This design was run with a modified .lib file in place of the original IHP SG13G2 PDK's. Gate delays, capacitances and power were changed (see the excerpt below), so these are not the results of the original IHP SG13G2. The PDK's .lef, .gds and wire RC files are unchanged.

`src/rtl/filter_ctrl.sv`:
```
// rtl/filter_ctrl.sv - row-fetch / 3x3-sweep sequencer for the line-buffer filter stage
//
// Purpose: fetches image rows one at a time from the memory controller. It fills
// three line buffers, then runs one 3x3 window sweep per output row. Between sweeps
// it fetches one new row into the oldest buffer.
//
// Ports:
//   clk, rst       single rising-edge clock, synchronous active-high reset
//   start_i        start one image (accepted only in IDLE)
//   abort_i        drop the current image and return to IDLE
//   busy_o         high whenever not IDLE
//   img_done_o     one-cycle pulse at image completion
//   mem_req_o      one-cycle row fetch request, row index on mem_row_o
//   data_en_i      one pixel per cycle from the memory controller
//   core_run_o     enables one window sweep; core_done_i ends it
//   out_row_o      output row currently being swept
//   win_top_o      line buffer (0..2) holding the top window row
//   proto_err_o    sticky flag for strobes arriving in the wrong state

module filter_ctrl #(
    parameter int IMG_ROWS = 540,
    parameter int IMG_COLS = 540,
    parameter int CNT_W    = 10
) (
    input  logic             clk,
    input  logic             rst,
    input  logic             start_i,
    input  logic             abort_i,
    output logic             busy_o,
    output logic             img_done_o,
    output logic             mem_req_o,
    output logic [CNT_W-1:0] mem_row_o,
    input  logic             data_en_i,
    output logic             core_run_o,
    input  logic             core_done_i,
    output logic [CNT_W-1:0] out_row_o,
    output logic [1:0]       win_top_o,
    output logic             proto_err_o
);

    typedef enum logic [2:0] {
        IDLE  = 3'd0,
        REQ   = 3'd1,
        FETCH = 3'd2,
        RUN   = 3'd3,
        DONE  = 3'd4
    } state_t;

    localparam logic [CNT_W-1:0] LAST_COL     = CNT_W'(IMG_COLS - 1);
    localparam logic [CNT_W-1:0] LAST_OUT_ROW = CNT_W'(IMG_ROWS - 3);
    // Rows 0 and 1 complete without filling the window; after row 2 we can sweep.
    localparam logic [CNT_W-1:0] FILL_LAST    = CNT_W'(2);

    state_t           state_q, state_d;
    logic [CNT_W-1:0] fetch_row_q, fetch_row_d;
    logic [CNT_W-1:0] out_row_q, out_row_d;
    logic [CNT_W-1:0] col_cnt_q, col_cnt_d;
    logic [1:0]       win_top_q, win_top_d;
    logic             proto_err_q, proto_err_d;
    logic             proto_viol;

    // A strobe outside its own state is flagged but otherwise ignored.
    assign proto_viol = (data_en_i && (state_q != FETCH)) ||
                        (core_done_i && (state_q != RUN));

    always_comb begin
        state_d     = state_q;
        fetch_row_d = fetch_row_q;
        out_row_d   = out_row_q;
        col_cnt_d   = col_cnt_q;
        win_top_d   = win_top_q;
        proto_err_d = proto_err_q | proto_viol;

        unique case (state_q)
            IDLE: begin
                if (start_i) begin
                    fetch_row_d = '0;
                    out_row_d   = '0;
                    col_cnt_d   = '0;
                    win_top_d   = 2'd0;
                    proto_err_d = 1'b0;
                    state_d     = REQ;
                end
            end
            REQ: begin
                state_d = abort_i ? IDLE : FETCH;
            end
            FETCH: begin
                if (abort_i) begin
                    state_d = IDLE;
                end else if (data_en_i) begin
                    if (col_cnt_q == LAST_COL) begin
                        col_cnt_d   = '0;
                        fetch_row_d = fetch_row_q + 1'b1;
                        // Compare against the pre-increment row: new row < 3.
                        state_d     = (fetch_row_q < FILL_LAST) ? REQ : RUN;
                    end else begin
                        col_cnt_d = col_cnt_q + 1'b1;
                    end
                end
            end
            RUN: begin
                if (abort_i) begin
                    state_d = IDLE;
                end else if (core_done_i) begin
                    if (out_row_q == LAST_OUT_ROW) begin
                        state_d = DONE;
                    end else begin
                        out_row_d = out_row_q + 1'b1;
                        win_top_d = (win_top_q == 2'd2) ? 2'd0 : win_top_q + 2'd1;
                        state_d   = REQ;
                    end
                end
            end
            DONE: begin
                state_d = IDLE;
            end
            default: begin
                state_d = IDLE;
            end
        endcase
    end

    always_ff @(posedge clk) begin
        if (rst) begin
            state_q     <= IDLE;
            fetch_row_q <= '0;
            out_row_q   <= '0;
            col_cnt_q   <= '0;
            win_top_q   <= 2'd0;
            proto_err_q <= 1'b0;
        end else begin
            state_q     <= state_d;
            fetch_row_q <= fetch_row_d;
            out_row_q   <= out_row_d;
            col_cnt_q   <= col_cnt_d;
            win_top_q   <= win_top_d;
            proto_err_q <= proto_err_d;
        end
    end

    assign busy_o      = (state_q != IDLE);
    assign img_done_o  = (state_q == DONE);
    assign mem_req_o   = (state_q == REQ);
    assign core_run_o  = (state_q == RUN);
    assign mem_row_o   = fetch_row_q;
    assign out_row_o   = out_row_q;
    assign win_top_o   = win_top_q;
    assign proto_err_o = proto_err_q;

endmodule

```
`config.mk`:
```
export PLATFORM = ihp-sg13g2
export DESIGN_NAME = filter_ctrl
export DESIGN_NICKNAME = d
export VERILOG_FILES = /design/src/rtl/filter_ctrl.sv
export SDC_FILE = /design/constraint.sdc
export NUM_CORES = 1
export LEC_CHECK = 0
export BUFFER_PORTS_ARGS = -buffer_cell sg13g2_buf_4
export CORE_ASPECT_RATIO = 1.2
export CORE_UTILIZATION = 47
export DETAILED_ROUTE_END_ITERATION = 12
export LIB_FILES = /design/modified/sg13g2_stdcell_typ_1p20V_25C.lib
export PLACE_DENSITY = 0.69
export SKIP_CTS_REPAIR_TIMING = 1
export SLEW_MARGIN = 20
export SYNTH_ARGS = -nofsm -noshare
export SYNTH_HDL_FRONTEND = slang
export SYNTH_SLANG_ARGS = --single-unit
```
`constraint.sdc`:
```
create_clock -name clk -period 3.1 [get_ports clk]
set_clock_uncertainty 0.1 [all_clocks]
set_input_delay 0.775 -clock clk [delete_from_list [all_inputs] [get_ports clk]]
set_output_delay 0.775 -clock clk [all_outputs]
set_load 0.05 [all_outputs]
```
`ihp-sg13g2_excerpts/config.mk`:
```
# Excerpt of ihp-sg13g2/config.mk
# A value set with ?= is a default, which the design's own settings replace.
export DONT_USE_CELLS += \
sg13g2_lgcp_1 \
sg13g2_sighold \
sg13g2_slgcp_1 \
sg13g2_dfrbp_2
export CORE_MARGIN ?= 17.5
export PLACE_DENSITY ?= 0.65
export MIN_ROUTING_LAYER    ?= Metal2
export MAX_ROUTING_LAYER    ?= Metal5
```
`ihp-sg13g2_excerpts/tech.lef`:
```
# Excerpt of ihp-sg13g2/lef/sg13g2_tech.lef
LAYER Metal1
  TYPE ROUTING ;
  DIRECTION HORIZONTAL ;
  PITCH 0.42 ;
  WIDTH 0.16 ;
END Metal1
LAYER Metal2
  TYPE ROUTING ;
  DIRECTION VERTICAL ;
  PITCH 0.48 ;
  WIDTH 0.20 ;
END Metal2
LAYER Metal3
  TYPE ROUTING ;
  DIRECTION HORIZONTAL ;
  PITCH 0.42 ;
  WIDTH 0.20 ;
END Metal3
LAYER Metal4
  TYPE ROUTING ;
  DIRECTION VERTICAL ;
  PITCH 0.48 ;
  WIDTH 0.20 ;
END Metal4
LAYER Metal5
  TYPE ROUTING ;
  DIRECTION HORIZONTAL ;
  PITCH 0.42 ;
  WIDTH 0.20 ;
END Metal5
# Excerpt of ihp-sg13g2/lef/sg13g2_stdcell.lef
SITE CoreSite
  CLASS CORE ;
  SIZE 0.48 BY 3.78 ;
END CoreSite
```
`ihp-sg13g2_excerpts/setRC.tcl`:
```
# Excerpt of ihp-sg13g2/setRC.tcl
# Resistance in kohm and capacitance in pF, per um of wire. Final timing uses extracted values instead.
set_layer_rc -layer Metal2 -resistance 2.53519E-03 -capacitance 1.69121E-04
set_layer_rc -layer Metal3 -resistance 1.54329E-03 -capacitance 1.82832E-04
set_layer_rc -layer Metal4 -resistance 6.31424E-04 -capacitance 1.66454E-04
set_layer_rc -layer Metal5 -resistance 6.84051E-04 -capacitance 8.57431E-05
set_wire_rc -signal -resistance 2.07259E-03 -capacitance 1.73072E-04
set_wire_rc -clock -resistance 2.48603E-03 -capacitance 1.44812E-04
```
`ihp-sg13g2_excerpts/modified/cells.lib`:
```
/* Modified .lib (not the original IHP SG13G2 values) */
/* Excerpt of the modified library that the flow read. It holds, for a selection of cell families,
   the type with the most total area after synthesis of run 1. Some cells of the worst setup path
   after layout of run 1 are included. Some of that path's arcs have their delay table, with only
   the index points near the path's slews and loads. Further tables are examples, with their first
   few index points only. Everything else is left out. */
/* /design/modified/sg13g2_stdcell_typ_1p20V_25C.lib (modified) */
library (sg13g2_stdcell_typ_1p20V_25C) {
  delay_model : table_lookup;
  capacitive_load_unit (1,pf);
  leakage_power_unit : "1pW";
  time_unit : "1ns";
  voltage_unit : "1V";
  nom_voltage : 1.2;
  power_lut_template (POWER_7x7ds1) {
    variable_1 : input_transition_time;
    variable_2 : total_output_net_capacitance;
  }
  lu_table_template (TIMING_DELAY_7x7ds1) {
    variable_1 : input_net_transition;
    variable_2 : total_output_net_capacitance;
  }
  power_lut_template (passive_POWER_7x1ds1) {
    variable_1 : input_transition_time;
  }
  cell (sg13g2_a21oi_1) {
    area : 9.072;
    cell_leakage_power : 163.702;
    pin (Y) {
      direction : "output";
      function : "!((A1*A2)+B1)";
      max_capacitance : 0.3;
      timing () {
        related_pin : "A1";
        timing_sense : negative_unate;
        timing_type : combinational;
        cell_rise (TIMING_DELAY_7x7ds1) {
          index_1 ("0.0186, 0.0966");
          index_2 ("0.001, 0.0234");
          values ( \
            "0.0750563, 0.285925", \
            "0.116236, 0.337859" \
          );
        }
      }
    }
    pin (A1) {
      direction : "input";
      capacitance : 0.00280295;
      rise_capacitance : 0.00277691;
      fall_capacitance : 0.00282899;
    }
    pin (A2) {
      direction : "input";
      capacitance : 0.00283603;
      rise_capacitance : 0.00287911;
      fall_capacitance : 0.00279294;
    }
    pin (B1) {
      direction : "input";
      capacitance : 0.00267681;
      rise_capacitance : 0.00274238;
      fall_capacitance : 0.00261124;
    }
  }
  cell (sg13g2_and2_1) {
    area : 9.072;
    cell_leakage_power : 326.136;
    pin (X) {
      direction : "output";
      function : "(A*B)";
      max_capacitance : 0.3;
      timing () {
        related_pin : "A";
        timing_sense : positive_unate;
        timing_type : combinational;
        cell_rise (TIMING_DELAY_7x7ds1) {
          index_1 ("0.0186, 0.0966");
          index_2 ("0.001, 0.0234");
          values ( \
            "0.133921, 0.272866", \
            "0.198944, 0.339855" \
          );
        }
      }
    }
    pin (A) {
      direction : "input";
      capacitance : 0.00277139;
      rise_capacitance : 0.00277336;
      fall_capacitance : 0.00276941;
    }
    pin (B) {
      direction : "input";
      capacitance : 0.00276437;
      rise_capacitance : 0.00282256;
      fall_capacitance : 0.00270619;
    }
  }
  cell (sg13g2_buf_2) {
    area : 9.072;
    pin (X) {
      direction : "output";
      function : "A";
      max_capacitance : 0.6;
      timing () {
        related_pin : "A";
        timing_sense : positive_unate;
        timing_type : combinational;
        cell_rise (TIMING_DELAY_7x7ds1) {
          index_1 ("0.0186, 0.0966");
          index_2 ("0.001, 0.0468");
          values ( \
            "0.103726, 0.233474", \
            "0.172991, 0.304738" \
          );
        }
      }
    }
    pin (A) {
      direction : "input";
      capacitance : 0.0031955;
      rise_capacitance : 0.00324886;
      fall_capacitance : 0.00314213;
    }
  }
  cell (sg13g2_buf_4) {
    area : 14.5152;
    cell_leakage_power : 462.175;
    pin (X) {
      direction : "output";
      function : "A";
      max_capacitance : 1.2;
      timing () {
        related_pin : "A";
        timing_sense : positive_unate;
        timing_type : combinational;
        cell_rise (TIMING_DELAY_7x7ds1) {
          index_1 ("0.3294, 0.6408");
          index_2 ("0.001, 0.0936");
          values ( \
            "0.34413, 0.500697", \
            "0.463236, 0.635691" \
          );
        }
      }
    }
    pin (A) {
      direction : "input";
      capacitance : 0.00451662;
      rise_capacitance : 0.00470822;
      fall_capacitance : 0.00432503;
    }
  }
  cell (sg13g2_dfrbpq_1) {
    area : 48.9888;
    cell_leakage_power : 1072.08;
    pin (Q) {
      direction : "output";
      function : "IQ";
      max_capacitance : 0.3;
      timing () {
        related_pin : "CLK";
        timing_sense : non_unate;
        timing_type : rising_edge;
        cell_rise (TIMING_DELAY_7x7ds1) {
          index_1 ("0.0186, 0.0966, 0.174");
          index_2 ("0.001, 0.0234");
          values ( \
            "0.17038, 0.241496", \
            "0.211332, 0.283075", \
            "0.239312, 0.310923" \
          );
        }
      }
    }
    pin (CLK) {
      direction : "input";
      capacitance : 0.00227114;
      rise_capacitance : 0.00243487;
      fall_capacitance : 0.00208012;
      internal_power () {
        rise_power (passive_POWER_7x1ds1) {
          index_1 ("0.0186, 0.0966");
          values ( \
            "0.00938978, 0.00906142" \
          );
        }
      }
    }
    pin (D) {
      direction : "input";
      capacitance : 0.00116409;
      rise_capacitance : 0.00115581;
      fall_capacitance : 0.00117237;
    }
    pin (RESET_B) {
      direction : "input";
      capacitance : 0.00417106;
      rise_capacitance : 0.0041792;
      fall_capacitance : 0.00416427;
    }
    ff (IQ,IQN) {
      clear : "RESET_B'";
      clocked_on : "CLK";
      next_state : "D";
    }
  }
  cell (sg13g2_inv_1) {
    area : 5.4432;
    cell_leakage_power : 80.6441;
    pin (Y) {
      direction : "output";
      function : "!(A)";
      max_capacitance : 0.3;
      timing () {
        related_pin : "A";
        timing_sense : negative_unate;
        timing_type : combinational;
        cell_fall (TIMING_DELAY_7x7ds1) {
          index_1 ("0.0966, 0.174");
          index_2 ("0.001, 0.0234, 0.039");
          values ( \
            "0.0801621, 0.238057, 0.314074", \
            "0.101822, 0.306828, 0.396267" \
          );
        }
      }
    }
    pin (A) {
      direction : "input";
      capacitance : 0.00229396;
      rise_capacitance : 0.00233536;
      fall_capacitance : 0.00225257;
    }
  }
  cell (sg13g2_mux2_1) {
    area : 18.144;
    cell_leakage_power : 475.434;
    pin (X) {
      direction : "output";
      function : "(!S*A0)+(S*A1)";
      max_capacitance : 0.3;
      timing () {
        related_pin : "A0";
        timing_sense : positive_unate;
        timing_type : combinational;
        cell_rise (TIMING_DELAY_7x7ds1) {
          index_1 ("0.0186, 0.0966, 0.174");
          index_2 ("0.001, 0.0234, 0.039");
          values ( \
            "0.119754, 0.2268, 0.294086", \
            "0.173586, 0.281136, 0.348568", \
            "0.210218, 0.319122, 0.386771" \
          );
        }
      }
    }
    pin (A0) {
      direction : "input";
      capacitance : 0.00275274;
      rise_capacitance : 0.00279478;
      fall_capacitance : 0.0027107;
    }
    pin (A1) {
      direction : "input";
      capacitance : 0.00285576;
      rise_capacitance : 0.00289763;
      fall_capacitance : 0.0028139;
    }
    pin (S) {
      direction : "input";
      capacitance : 0.00499981;
      rise_capacitance : 0.00504562;
      fall_capacitance : 0.00495399;
    }
  }
  cell (sg13g2_nand4_1) {
    area : 10.8864;
    cell_leakage_power : 167.576;
    pin (Y) {
      direction : "output";
      function : "!(A*B*C*D)";
      max_capacitance : 0.3;
      timing () {
        related_pin : "A";
        timing_sense : negative_unate;
        timing_type : combinational;
        cell_rise (TIMING_DELAY_7x7ds1) {
          index_1 ("0.0186, 0.0966");
          index_2 ("0.001, 0.0234, 0.039");
          values ( \
            "0.0550539, 0.18332, 0.270658", \
            "0.106101, 0.270676, 0.360651" \
          );
        }
      }
      internal_power () {
        related_pin : "D";
        rise_power (POWER_7x7ds1) {
          index_1 ("0.0186, 0.0966");
          index_2 ("0.001, 0.0234");
          values ( \
            "0.00187236, 0.00184229", \
            "0.00171016, 0.00177555" \
          );
        }
      }
    }
    pin (A) {
      direction : "input";
      capacitance : 0.00301458;
      rise_capacitance : 0.00304759;
      fall_capacitance : 0.00298156;
    }
    pin (B) {
      direction : "input";
      capacitance : 0.00316086;
      rise_capacitance : 0.00326233;
      fall_capacitance : 0.00305937;
    }
    pin (C) {
      direction : "input";
      capacitance : 0.00318052;
      rise_capacitance : 0.00329534;
      fall_capacitance : 0.00306571;
    }
    pin (D) {
      direction : "input";
      capacitance : 0.00314931;
      rise_capacitance : 0.00327733;
      fall_capacitance : 0.00302129;
    }
  }
  cell (sg13g2_nor2_1) {
    area : 7.2576;
    cell_leakage_power : 135.995;
    pin (Y) {
      direction : "output";
      function : "!(A+B)";
      max_capacitance : 0.3;
      internal_power () {
        related_pin : "B";
        rise_power (POWER_7x7ds1) {
          index_1 ("0.0186, 0.0966, 0.174");
          index_2 ("0.001, 0.0234, 0.039");
          values ( \
            "0.00128822, 0.00152917, 0.00153061", \
            "0.00124011, 0.00138309, 0.00140357", \
            "0.00132898, 0.00137033, 0.00138131" \
          );
        }
      }
    }
    pin (A) {
      direction : "input";
      capacitance : 0.00282783;
      rise_capacitance : 0.00280133;
      fall_capacitance : 0.00285434;
    }
    pin (B) {
      direction : "input";
      capacitance : 0.00271473;
      rise_capacitance : 0.00278328;
      fall_capacitance : 0.00264617;
    }
  }
  cell (sg13g2_nor3_1) {
    area : 9.072;
    pin (Y) {
      direction : "output";
      function : "!(A+B+C)";
      max_capacitance : 0.3;
      timing () {
        related_pin : "A";
        timing_sense : negative_unate;
        timing_type : combinational;
        cell_rise (TIMING_DELAY_7x7ds1) {
          index_1 ("0.0186, 0.0966, 0.174");
          index_2 ("0.001, 0.0234");
          values ( \
            "0.121291, 0.435451", \
            "0.161697, 0.478715", \
            "0.186236, 0.512999" \
          );
        }
      }
    }
    pin (A) {
      direction : "input";
      capacitance : 0.00280021;
      rise_capacitance : 0.00276222;
      fall_capacitance : 0.00283819;
    }
    pin (B) {
      direction : "input";
      capacitance : 0.0028107;
      rise_capacitance : 0.00280176;
      fall_capacitance : 0.00281965;
    }
    pin (C) {
      direction : "input";
      capacitance : 0.00269585;
      rise_capacitance : 0.00276785;
      fall_capacitance : 0.00262385;
    }
  }
  cell (sg13g2_o21ai_1) {
    area : 9.072;
    cell_leakage_power : 322.932;
    pin (Y) {
      direction : "output";
      function : "!((A1+A2)*B1)";
      max_capacitance : 0.3;
      timing () {
        related_pin : "A1";
        timing_sense : negative_unate;
        timing_type : combinational;
        cell_rise (TIMING_DELAY_7x7ds1) {
          index_1 ("0.0186, 0.0966");
          index_2 ("0.001, 0.0234");
          values ( \
            "0.107615, 0.360039", \
            "0.153511, 0.412212" \
          );
        }
      }
    }
    pin (A1) {
      direction : "input";
      capacitance : 0.00387728;
      rise_capacitance : 0.00398381;
      fall_capacitance : 0.00377076;
    }
    pin (A2) {
      direction : "input";
      capacitance : 0.00384169;
      rise_capacitance : 0.00405667;
      fall_capacitance : 0.00362671;
    }
    pin (B1) {
      direction : "input";
      capacitance : 0.00369107;
      rise_capacitance : 0.00379456;
      fall_capacitance : 0.00358759;
    }
  }
  cell (sg13g2_or3_1) {
    area : 12.7008;
    cell_leakage_power : 231.654;
    pin (X) {
      direction : "output";
      function : "(A+B+C)";
      max_capacitance : 0.3;
      timing () {
        related_pin : "A";
        timing_sense : positive_unate;
        timing_type : combinational;
        cell_rise (TIMING_DELAY_7x7ds1) {
          index_1 ("0.0186, 0.0966, 0.174");
          index_2 ("0.001, 0.0234");
          values ( \
            "0.116847, 0.239277", \
            "0.19085, 0.313993", \
            "0.241163, 0.366282" \
          );
        }
      }
    }
    pin (A) {
      direction : "input";
      capacitance : 0.00207538;
      rise_capacitance : 0.00208385;
      fall_capacitance : 0.00206693;
    }
    pin (B) {
      direction : "input";
      capacitance : 0.0020221;
      rise_capacitance : 0.0020515;
      fall_capacitance : 0.0019927;
    }
    pin (C) {
      direction : "input";
      capacitance : 0.00192246;
      rise_capacitance : 0.00199951;
      fall_capacitance : 0.00184542;
    }
  }
  cell (sg13g2_tiehi) {
    area : 7.2576;
    cell_leakage_power : 151.553;
    pin (L_HI) {
      direction : "output";
      function : "1";
    }
  }
  cell (sg13g2_xor2_1) {
    area : 14.5152;
    cell_leakage_power : 264.288;
    pin (X) {
      direction : "output";
      function : "(A^B)";
      max_capacitance : 0.3;
      timing () {
        related_pin : "A";
        timing_sense : non_unate;
        timing_type : combinational;
        cell_rise (TIMING_DELAY_7x7ds1) {
          index_1 ("0.0186, 0.0966");
          index_2 ("0.001, 0.0234, 0.039");
          values ( \
            "0.085153, 0.276467, 0.407498", \
            "0.126642, 0.324462, 0.455919" \
          );
        }
      }
    }
    pin (A) {
      direction : "input";
      capacitance : 0.00488348;
      rise_capacitance : 0.0049416;
      fall_capacitance : 0.00482535;
    }
    pin (B) {
      direction : "input";
      capacitance : 0.00436527;
      rise_capacitance : 0.00443425;
      fall_capacitance : 0.00429628;
    }
  }
}
```
# results with the modified .lib
The excerpt's cells in the synthesized netlist of run 1.
Cells by type: dfrbpq_1 (count 36, area of all instances 1763.6 sq um); nand4_1 (count 17, area of all instances 185.1 sq um); nor2_1 (count 25, area of all instances 181.4 sq um); xor2_1 (count 11, area of all instances 159.7 sq um); a21oi_1 (count 17, area of all instances 154.2 sq um); o21ai_1 (count 12, area of all instances 108.9 sq um); inv_1 (count 14, area of all instances 76.2 sq um); or3_1 (count 6, area of all instances 76.2 sq um); and2_1 (count 8, area of all instances 72.6 sq um); nor3_1 (count 8, area of all instances 72.6 sq um); mux2_1 (count 3, area of all instances 54.4 sq um); buf_4 (count 2, area of all instances 29.0 sq um); buf_2 (count 2, area of all instances 18.1 sq um); tiehi (count 1, area of all instances 7.3 sq um); other types (21) (count 76, area of all instances 814.6 sq um); total (count 238, area of all instances 3773.9 sq um).

Slew, load and delay along the final worst setup path of run 1. Extracted parasitics: loads include the wires, and delays are computed at the effective capacitance, not at the whole load.

Kind: reg-to-output. Launch clock arrival: 0.4818 ns.

Arcs: dfrbpq_1 (pins CLK->Q, edges rise->rise, wire delay to the input 0.0000 ns, input slew 0.0767 ns, load 0.0197 pF, arc delay 0.2605 ns); buf_2 (pins A->X, edges rise->rise, wire delay to the input 0.0001 ns, input slew 0.0952 ns, load 0.0344 pF, arc delay 0.2675 ns); inv_1 (pins A->Y, edges rise->fall, wire delay to the input 0.0003 ns, input slew 0.1482 ns, load 0.0034 pF, arc delay 0.1152 ns); nor3_1 (pins A->Y, edges fall->rise, wire delay to the input 0.0000 ns, input slew 0.0806 ns, load 0.0141 pF, arc delay 0.3385 ns); buf_4 (pins A->X, edges rise->rise, wire delay to the input 0.0002 ns, input slew 0.3357 ns, load 0.0526 pF, arc delay 0.4336 ns).

Arrival time: 1.8982 ns. Data required time: 2.2250 ns. Setup slack: 0.3268 ns.

# results with the modified .lib
==> flow_summary_export.csv, run 1 <==
group,metric,value,unit
worst_setup_path,r2r-start,"col_cnt_q[2]",
placement,gp_congestion,0.476,
floorplanning,fp.dieH,133,microns
placement,io_buffers,32,
route,dr.pass1.iters,4,
cells_and_area,area_delta_synth_final,23.0,%
cells_and_area,n_antenna_cell,0,
min_path,holdCritPathClass,"register to register",
timing,period_share,0.895,
power,swShare,0.189,
cells_and_area,nFillCells,442,
power,power.density,164,mW/mm^2
cells_and_area,finalInstanceArea,0.00464,sq mm
route,drcViolationCount,0,
route,drtIter0Drc,87,
route,ant_nets,0,
timing,slew_viol_final,0,
timing,tns,0,ns
cells_and_area,final_util,0.605,
global_route,grt_pass1_vias,1797,
timing,hold_ws,0.333,ns
power,power.internal,0.616,mW
power,seqPwrFrac,0.699,
route,via_per_inst,5.68,
timing,hold_violations,0,
power,power_frac_clock,0.241,
timing,max_slew_margin,0.784,
cells_and_area,regArea,0.00176,sq mm
timing,tightest_slew,0.541,ns
synthesis,syn_area,0.00377,sq mm
job,maxCapViolCount,0,
power,ir_drop,1.24,mV
synthesis,synth_most_common_cell,"dfrbpq_1",
worst_setup_path,reg2reg_depth,6,
synthesis,syn-instance-count,238,
worst_setup_path,setup.worst_path.class,"register to primary output",
global_route,antenna_found_initial,0,
cts,clk_latency,0.49,ns
route,finalWirelength,6850,microns
synthesis,synth_area_per_cell,15.9,sq um
synthesis,yosysUniqueCellTypes,35,
min_path,min_path_cells,2,
global_route,grt_max_degree,9,
floorplanning,die_area,0.0156,sq mm
cts,clk_pin_slew,0.08,ns
status,status,"finished clean",
timing,drv_fanout,0,
power,fin_total_pwr,0.760,mW
cts,numCtsBuffers,9,
worst_setup_path,crit_required,2.22,ns
timing,grt_setup_unrepaired,"false",
min_path,min_from,"col_cnt_q[9]",
cells_and_area,nets,326,
cts,clock_path_buffers,2,
floorplanning,core_area,0.00767,sq mm
cells_and_area,multi_input_area,0.00185,sq mm
floorplanning,initial_core_util,0.492,
worst_setup_path,crit_start,"state_q[0]",
floorplanning,die_w,117,microns
global_route,overflow,0,
worst_setup_path,arrival,1.90,ns
global_route,grt_usage,0.0647,
synthesis,synth_ff_type,"dfrbpq_1",
route,wire_per_inst,21.3,microns
global_route,grt_pass1_wl,11000,microns
cts,htree_levels,3,
cells_and_area,layout-drive-gt1-share,0.165,
placement,dp_cells,309,
floorplanning,io_pins,33,
power,p_leak,492,nW
cts,cts_tree,"done",
timing,timing.final.ws_setup,0.327,ns
synthesis,synth-seq-cells,36,
timing,timing.fmax,361,MHz
synthesis,ys_warn_count,1,
route,via_count,1829,
timing,min_period,2.77,ns
synthesis,synth_area_leaders,"dfrbpq_1, nand4_1, nor2_1",
synthesis,ys_seq_area_frac,0.467,
cells_and_area,finalNonFillerCells,322,
power,pwr-share-comb,0.060,
floorplanning,num_rows,25,
placement,hpwl,5340,microns
cts,clock-root-buffer,"buf_4",
power,switchingPower,0.143,mW
placement,placed_area,0.00449,sq mm
synthesis,yosys-top-cells-count,"dfrbpq_1, nor2_1, nand3_1",
timing,setup_violations,0,
worst_setup_path,critPathLaunchType,"register",
synthesis,synth_top_area_cell,"dfrbpq_1",
cts,clkSinkCount,36,
floorplanning,taps,0,
synthesis,synth_top_area_frac,0.467,
worst_setup_path,endpoint_kind,"primary output",
worst_setup_path,crit_fanout,8,
placement,dp_slack,0.238,ns
-- power by group through the flow --
stage          combinational, mW  clock [mW]  sequential [mW]
5_1_grt                   0.0507       0.206            0.530
4_1_cts                   0.0445       0.188            0.530
2_1_floorplan             0.0284           0            0.544
3_3_place_gp              0.0438           0            0.543
6_report                  0.0454       0.183            0.531
3_5_place_dp              0.0442           0            0.543
-- registers in the layout (all words and copies together) (netlist names) --
signal / flops
mem_row_o: 10
col_cnt_q: 10
proto_err_o: 1
out_row_o: 10
state_q: 3
win_top_o: 2
-- final timing paths --
| check | to | slack, ns |
|---|---|---|
| hold reg to reg | col_cnt_q[9] | 0.33 |
| setup / recovery | mem_req_o | 0.33 |
| setup reg to reg | mem_row_o[6] | 0.46 |
| hold / removal | col_cnt_q[9] | 0.33 |
-- kinds of logic after synthesis --
| group | after synthesis | share of synthesized area |
|---|---|---|
| simple gates | 125 | 0.317 |
| mux | 3 | 0.0144 |
| xor+xnor | 14 | 0.0538 |
| compound gates | 39 | 0.105 |
| buf+inv | 20 | 0.0409 |
| flops | 36 | 0.467 |
| other cells | 1 | 0.00192 |
-- cells in the final DEF, fill, tap and decap left out, types with 3 or more instances in the layout --
master / n
and2_1: 8
nand3b_1: 6
mux2_1: 3
a21oi_2: 3
nand2b_1: 4
nor4_1: 3
o21ai_1: 12
buf_1: 9
nand2_1: 15
nor2_1: 25
dfrbpq_1: 36
nand3_1: 18
nor3_1: 8
xor2_1: 11
buf_4: 41
nand4_1: 17
inv_1: 18
a21oi_1: 17
a21o_1: 5
xnor2_1: 3
tiehi: 36
or3_1: 6
or2_1: 3
-- area by class of cell --
cell class                 instances  area share
tie                               36      0.0563
sequential                        36       0.380
multi-input combinational        181       0.398
clock buffer                       9      0.0281
timing repair buffer              42       0.116
clock inverter                     4     0.00469
inverter                          14      0.0164
-- layer usage --
layer   track usage  wire length [microns]
Metal5            0                      1
Metal2        0.191                   4210
Metal4            0                    112
Metal3       0.0829                   2530
-- critical path, cell delays in order (launching register included) --
cell and delay (ns):
dfrbpq_1 0.26, buf_2 0.27, inv_1 0.12, nor3_1 0.34, buf_4 0.43
Power figures use the tool's default switching activity.
==> inputs of run 2 (changes only) <==
CELL_PAD_IN_SITES_DETAIL_PLACEMENT = 1   (was not set)
CELL_PAD_IN_SITES_GLOBAL_PLACEMENT = 1   (was not set)
CORE_UTILIZATION = 45   (was 47)
PLACE_DENSITY = not set   (was 0.69)
PLACE_DENSITY_LB_ADDON = 0.1   (was not set)
# results with the modified .lib
==> flow_summary_export.csv, run 2 (synthesis results as in run 1) <==
group,metric,value,unit
status,status,"finished clean",
floorplanning,die_w,119,microns
worst_setup_path,crit_required,2.22,ns
timing,hold_ws,0.333,ns
placement,gp_congestion,0.474,
placement,hpwl,5750,microns
power,ir_drop,1.22,mV
cts,htree_levels,3,
cells_and_area,layout-drive-gt1-share,0.160,
floorplanning,io_pins,33,
floorplanning,initial_core_util,0.462,
cells_and_area,finalNonFillerCells,324,
timing,tns,0,ns
placement,io_buffers,32,
timing,timing.fmax,378,MHz
timing,period_share,0.853,
cells_and_area,nFillCells,584,
route,ant_nets,0,
cts,cts_tree,"done",
min_path,min_from,"col_cnt_q[9]",
global_route,grt_pass1_vias,2004,
floorplanning,num_rows,26,
power,power.density,162,mW/mm^2
min_path,holdCritPathClass,"register to register",
route,via_per_inst,5.86,
global_route,overflow,0,
route,wire_per_inst,22.3,microns
cts,clock-root-buffer,"buf_4",
timing,grt_setup_unrepaired,"false",
floorplanning,die_area,0.0160,sq mm
timing,drv_fanout,0,
floorplanning,taps,0,
global_route,grt_pass1_wl,12200,microns
route,dr.pass1.iters,4,
route,via_count,1900,
cts,clk_latency,0.48,ns
cells_and_area,most-common-layout-cells,"buf_4, dfrbpq_1, tiehi",
timing,slew_viol_final,0,
worst_setup_path,r2r-start,"state_q[0]",
cts,numCtsBuffers,9,
job,maxCapViolCount,0,
cells_and_area,nets,328,
global_route,antenna_found_initial,0,
cells_and_area,area_delta_synth_final,23.3,%
timing,tightest_slew,0.592,ns
power,p_leak,489,nW
timing,min_period,2.64,ns
global_route,grt_usage,0.0687,
cells_and_area,n_antenna_cell,0,
worst_setup_path,arrival,1.77,ns
route,drcViolationCount,0,
cts,clkSinkCount,36,
placement,dp_cells,311,
timing,setup_violations,0,
global_route,grt_max_degree,9,
floorplanning,fp.dieH,135,microns
cts,clk_pin_slew,0.08,ns
timing,hold_violations,0,
worst_setup_path,endpoint_kind,"primary output",
route,finalWirelength,7240,microns
worst_setup_path,crit_start,"state_q[1]",
worst_setup_path,critPathLaunchType,"register",
floorplanning,core_area,0.00816,sq mm
route,drtIter0Drc,172,
timing,max_slew_margin,0.764,
worst_setup_path,setup.worst_path.class,"register to primary output",
worst_setup_path,crit_fanout,8,
cells_and_area,mostFrequentLayoutCell,"buf_4",
cts,clock_path_buffers,2,
==> run 2: cell types whose count changed in the layout (fill, tap and decap cells not counted) <==
cell and change:
buf_1 +3, buf_2 -1
==> run 2: cell type report <==
cell class                      instances  area [sq um]  share of cell area
Inverter                               14          76.2              0.0164
Timing Repair Buffer                   44           552               0.119
Multi-Input combinational cell        181          1850               0.397
Tie cell                               36           261              0.0561
Clock inverter                          4          21.8             0.00468
Sequential cell                        36          1760               0.379
Clock buffer                            9           131              0.0281
==> run 2: metal layers <==
metal / wire (microns) / GRT usage
Metal2: 4090 / 0.191
Metal3: 2810 / 0.0950
Metal4: 330 / 0.00243
Metal5: 6 / 0
==> run 2: path summary, 6_finish.rpt <==
kind	end	cells past startpoint	slack (ns)
min	col_cnt_q[9]	2	0.33
max reg2reg	mem_row_o[2]	7	0.68
min reg2reg	col_cnt_q[9]	2	0.33
max	core_run_o	3	0.46
==> run 2: worst max-delay path: stages (launching register included) <==
cell	delay [ns]
dfrbpq_1	0.32
nand3b_1	0.32
inv_1	0.28
buf_4	0.38
==> run 2: power by group <==
part | total [mW] | switching, mW | internal [mW]
clock | 0.179 | 0.102 | 0.0760
sequential | 0.531 | 0.00184 | 0.529
combinational | 0.0457 | 0.0352 | 0.0104
total | 0.756 | 0.139 | 0.616
==> run 2: stage by stage <==
| stage | total power [mW] | utilization | area, sq um | setup WS, ns |
|---|---|---|---|---|
| global placement | 0.588 | 0.552 | 4500 | 0.277 |
| global route | 0.795 | 0.570 | 4650 | 0.223 |
| finish | 0.756 | 0.570 | 4650 | 0.455 |
| CTS | 0.763 | 0.570 | 4650 | 0.432 |
| floorplan | 0.573 | - | 4030 | 0.714 |
| detailed placement | 0.589 | 0.552 | 4500 | 0.241 |
==> inputs of run 3 (changes only) <==
ABC_AREA = 1   (was not set)
CORE_UTILIZATION = 44   (was 45)
# results with the modified .lib
==> flow_summary_export.csv, run 3 <==
group,metric,value,unit
route,drcViolationCount,0,
power,ir_drop,1.46,mV
timing,setup_violations,0,
timing,min_period,2.68,ns
synthesis,ys_seq_area_frac,0.461,
synthesis,syn_area,0.00382,sq mm
route,drtIter0Drc,74,
timing,max_slew_margin,0.803,
synthesis,synth-seq-cells,36,
timing,hold_violations,0,
job,maxCapViolCount,0,
cells_and_area,mostFrequentLayoutCell,"nor2_1",
cells_and_area,most-common-layout-cells,"nor2_1, inv_1, buf_4",
cts,htree_levels,3,
worst_setup_path,crit_fanout,8,
power,p_leak,470,nW
synthesis,synth_area_leaders,"dfrbpq_1, nor2_1, nor3_1",
placement,io_buffers,32,
worst_setup_path,arrival,2.93,ns
cells_and_area,regArea,0.00176,sq mm
timing,tns,0,ns
worst_setup_path,endpoint_kind,"register",
route,via_per_inst,5.31,
synthesis,ys_warn_count,1,
synthesis,synth_area_per_cell,13.3,sq um
status,status,"finished clean",
synthesis,yosys-mux-area-fraction,0,
route,via_count,1986,
global_route,grt_pass1_vias,2049,
synthesis,synth_most_common_cell,"nor2_1",
timing,period_share,0.866,
floorplanning,die_w,120,microns
power,fin_total_pwr,0.826,mW
power,switchingPower,0.193,mW
synthesis,yosys.area_share.simple,0.357,
timing,slew_viol_final,0,
min_path,min_path_cells,2,
cts,clock_path_buffers,2,
placement,hpwl,6190,microns
cells_and_area,nFillCells,631,
power,seqPwrFrac,0.652,
global_route,grt_max_degree,9,
synthesis,synth_ff_type,"dfrbpq_1",
power,swShare,0.234,
route,dr.pass1.iters,4,
synthesis,syn-instance-count,287,
route,wire_per_inst,20.7,microns
cells_and_area,layout-drive-gt1-share,0.171,
power,power.density,174,mW/mm^2
power,power_frac_clock,0.224,
floorplanning,initial_core_util,0.461,
floorplanning,io_pins,33,
cells_and_area,nets,378,
global_route,antenna_found_initial,0,
placement,gp_congestion,0.463,
route,wl_metal2,4550,microns
synthesis,yosys-top-cells-count,"nor2_1, inv_1, dfrbpq_1",
power,power.internal,0.632,mW
route,finalWirelength,7750,microns
timing,grt_setup_unrepaired,"false",
floorplanning,num_rows,26,
worst_setup_path,reg2reg_depth,9,
cells_and_area,n_antenna_cell,0,
synthesis,synth_compound_area_frac,0.0920,
global_route,grt_usage,0.0691,
floorplanning,taps,0,
cts,cts_tree,"done",
cells_and_area,area_delta_synth_final,24.1,%
timing,drv_fanout,0,
synthesis,synth_xor_xnor_area_share,0.00380,
synthesis,yosysUniqueCellTypes,27,
global_route,overflow,0,
synthesis,synth_top_area_frac,0.461,
cts,clk_pin_slew,0.08,ns
cts,clkSinkCount,36,
floorplanning,core_area,0.00830,sq mm
route,wl_metal3,3100,microns
worst_setup_path,setup.worst_path.class,"register to register",
route,ant_nets,0,
cts,numCtsBuffers,9,
worst_setup_path,critPathLaunchType,"register",
synthesis,synth_comb_area_leader,"simple AND/OR/NAND/NOR gates",
timing,tightest_slew,0.493,ns
synthesis,synth_top_area_cell,"dfrbpq_1",
power,pwr-share-comb,0.124,
global_route,grt_pass1_wl,12900,microns
cells_and_area,multi_input_area,0.00173,sq mm
min_path,holdCritPathClass,"register to register",
floorplanning,die_area,0.0165,sq mm
floorplanning,fp.dieH,137,microns
cts,clk_latency,0.48,ns
route,route.metal4.wl,100,microns
timing,timing.fmax,373,MHz
worst_setup_path,crit_required,3.35,ns
cts,clock-root-buffer,"buf_4",
[run 3: cells by family after synthesis]
group                  count (synthesis)
AND/OR/NAND/NOR                      160
AO/OA/AOI/OAI                         36
XOR/XNOR                               1
other                                  1
buffers and inverters                 53
flip-flops                            36
[run 3: layout make-up]
| cell class | instances | share of cell area |
|---|---|---|
| clock inverter | 4 | 0.00459 |
| sequential | 36 | 0.372 |
| timing repair buffer | 42 | 0.113 |
| inverter | 50 | 0.0631 |
| tie | 36 | 0.0551 |
| clock buffer | 9 | 0.0275 |
| multi-input combinational | 197 | 0.365 |
[run 3: metal layers]
metal | global-route usage | vias up | part of all wire
Metal3 | 0.0979 | 29 | 0.40
Metal2 | 0.187 | 872 | 0.59
Metal1 | - | 1085 | -
Metal4 | 0 | 0 | 0.013
Metal5 | 0 | - | 0
[run 3: final timing paths]
kind,endpoint,slack [ns],start
setup reg to reg,mem_row_o[3],0.42,state_q[1]
hold / removal,col_cnt_q[0],0.31,col_cnt_q[0]
hold reg to reg,col_cnt_q[0],0.31,col_cnt_q[0]
setup / recovery,mem_row_o[3],0.42,state_q[1]
[run 3: through the flow]
step | instances | hold WS (ns) | setup WS, ns | instance area (sq um) | utilization
2_1_floorplan | 322 | 0.251 | 0.474 | 4080 | -
6_report | 374 | 0.310 | 0.417 | 4740 | 0.571
5_1_grt | 374 | 0.347 | 0.0762 | 4740 | 0.571
3_5_place_dp | 361 | 0.286 | 0.187 | 4590 | 0.553
3_3_place_gp | 361 | 0.280 | 0.251 | 4590 | 0.553
4_1_cts | 374 | 0.314 | 0.411 | 4740 | 0.571
[run 3: power groups by stage]
| stage | registers [mW] | logic, mW | clock network [mW] |
|---|---|---|---|
| CTS | 0.538 | 0.103 | 0.191 |
| global route | 0.537 | 0.117 | 0.216 |
| detailed placement | 0.551 | 0.102 | 0 |
| global placement | 0.551 | 0.0989 | 0 |
| floorplan | 0.553 | 0.0645 | 0 |
| finish | 0.538 | 0.103 | 0.185 |
[run 3: worst max-delay path, cell delays in order (launching register included)]
cell and delay, ns:
dfrbpq_1 0.29, inv_4 0.11, nor3_2 0.37, a21oi_2 0.28
inv_4 0.11, nand2_2 0.26, nor2_2 0.39, buf_1 0.32
a21oi_1 0.16, nor2b_1 0.17
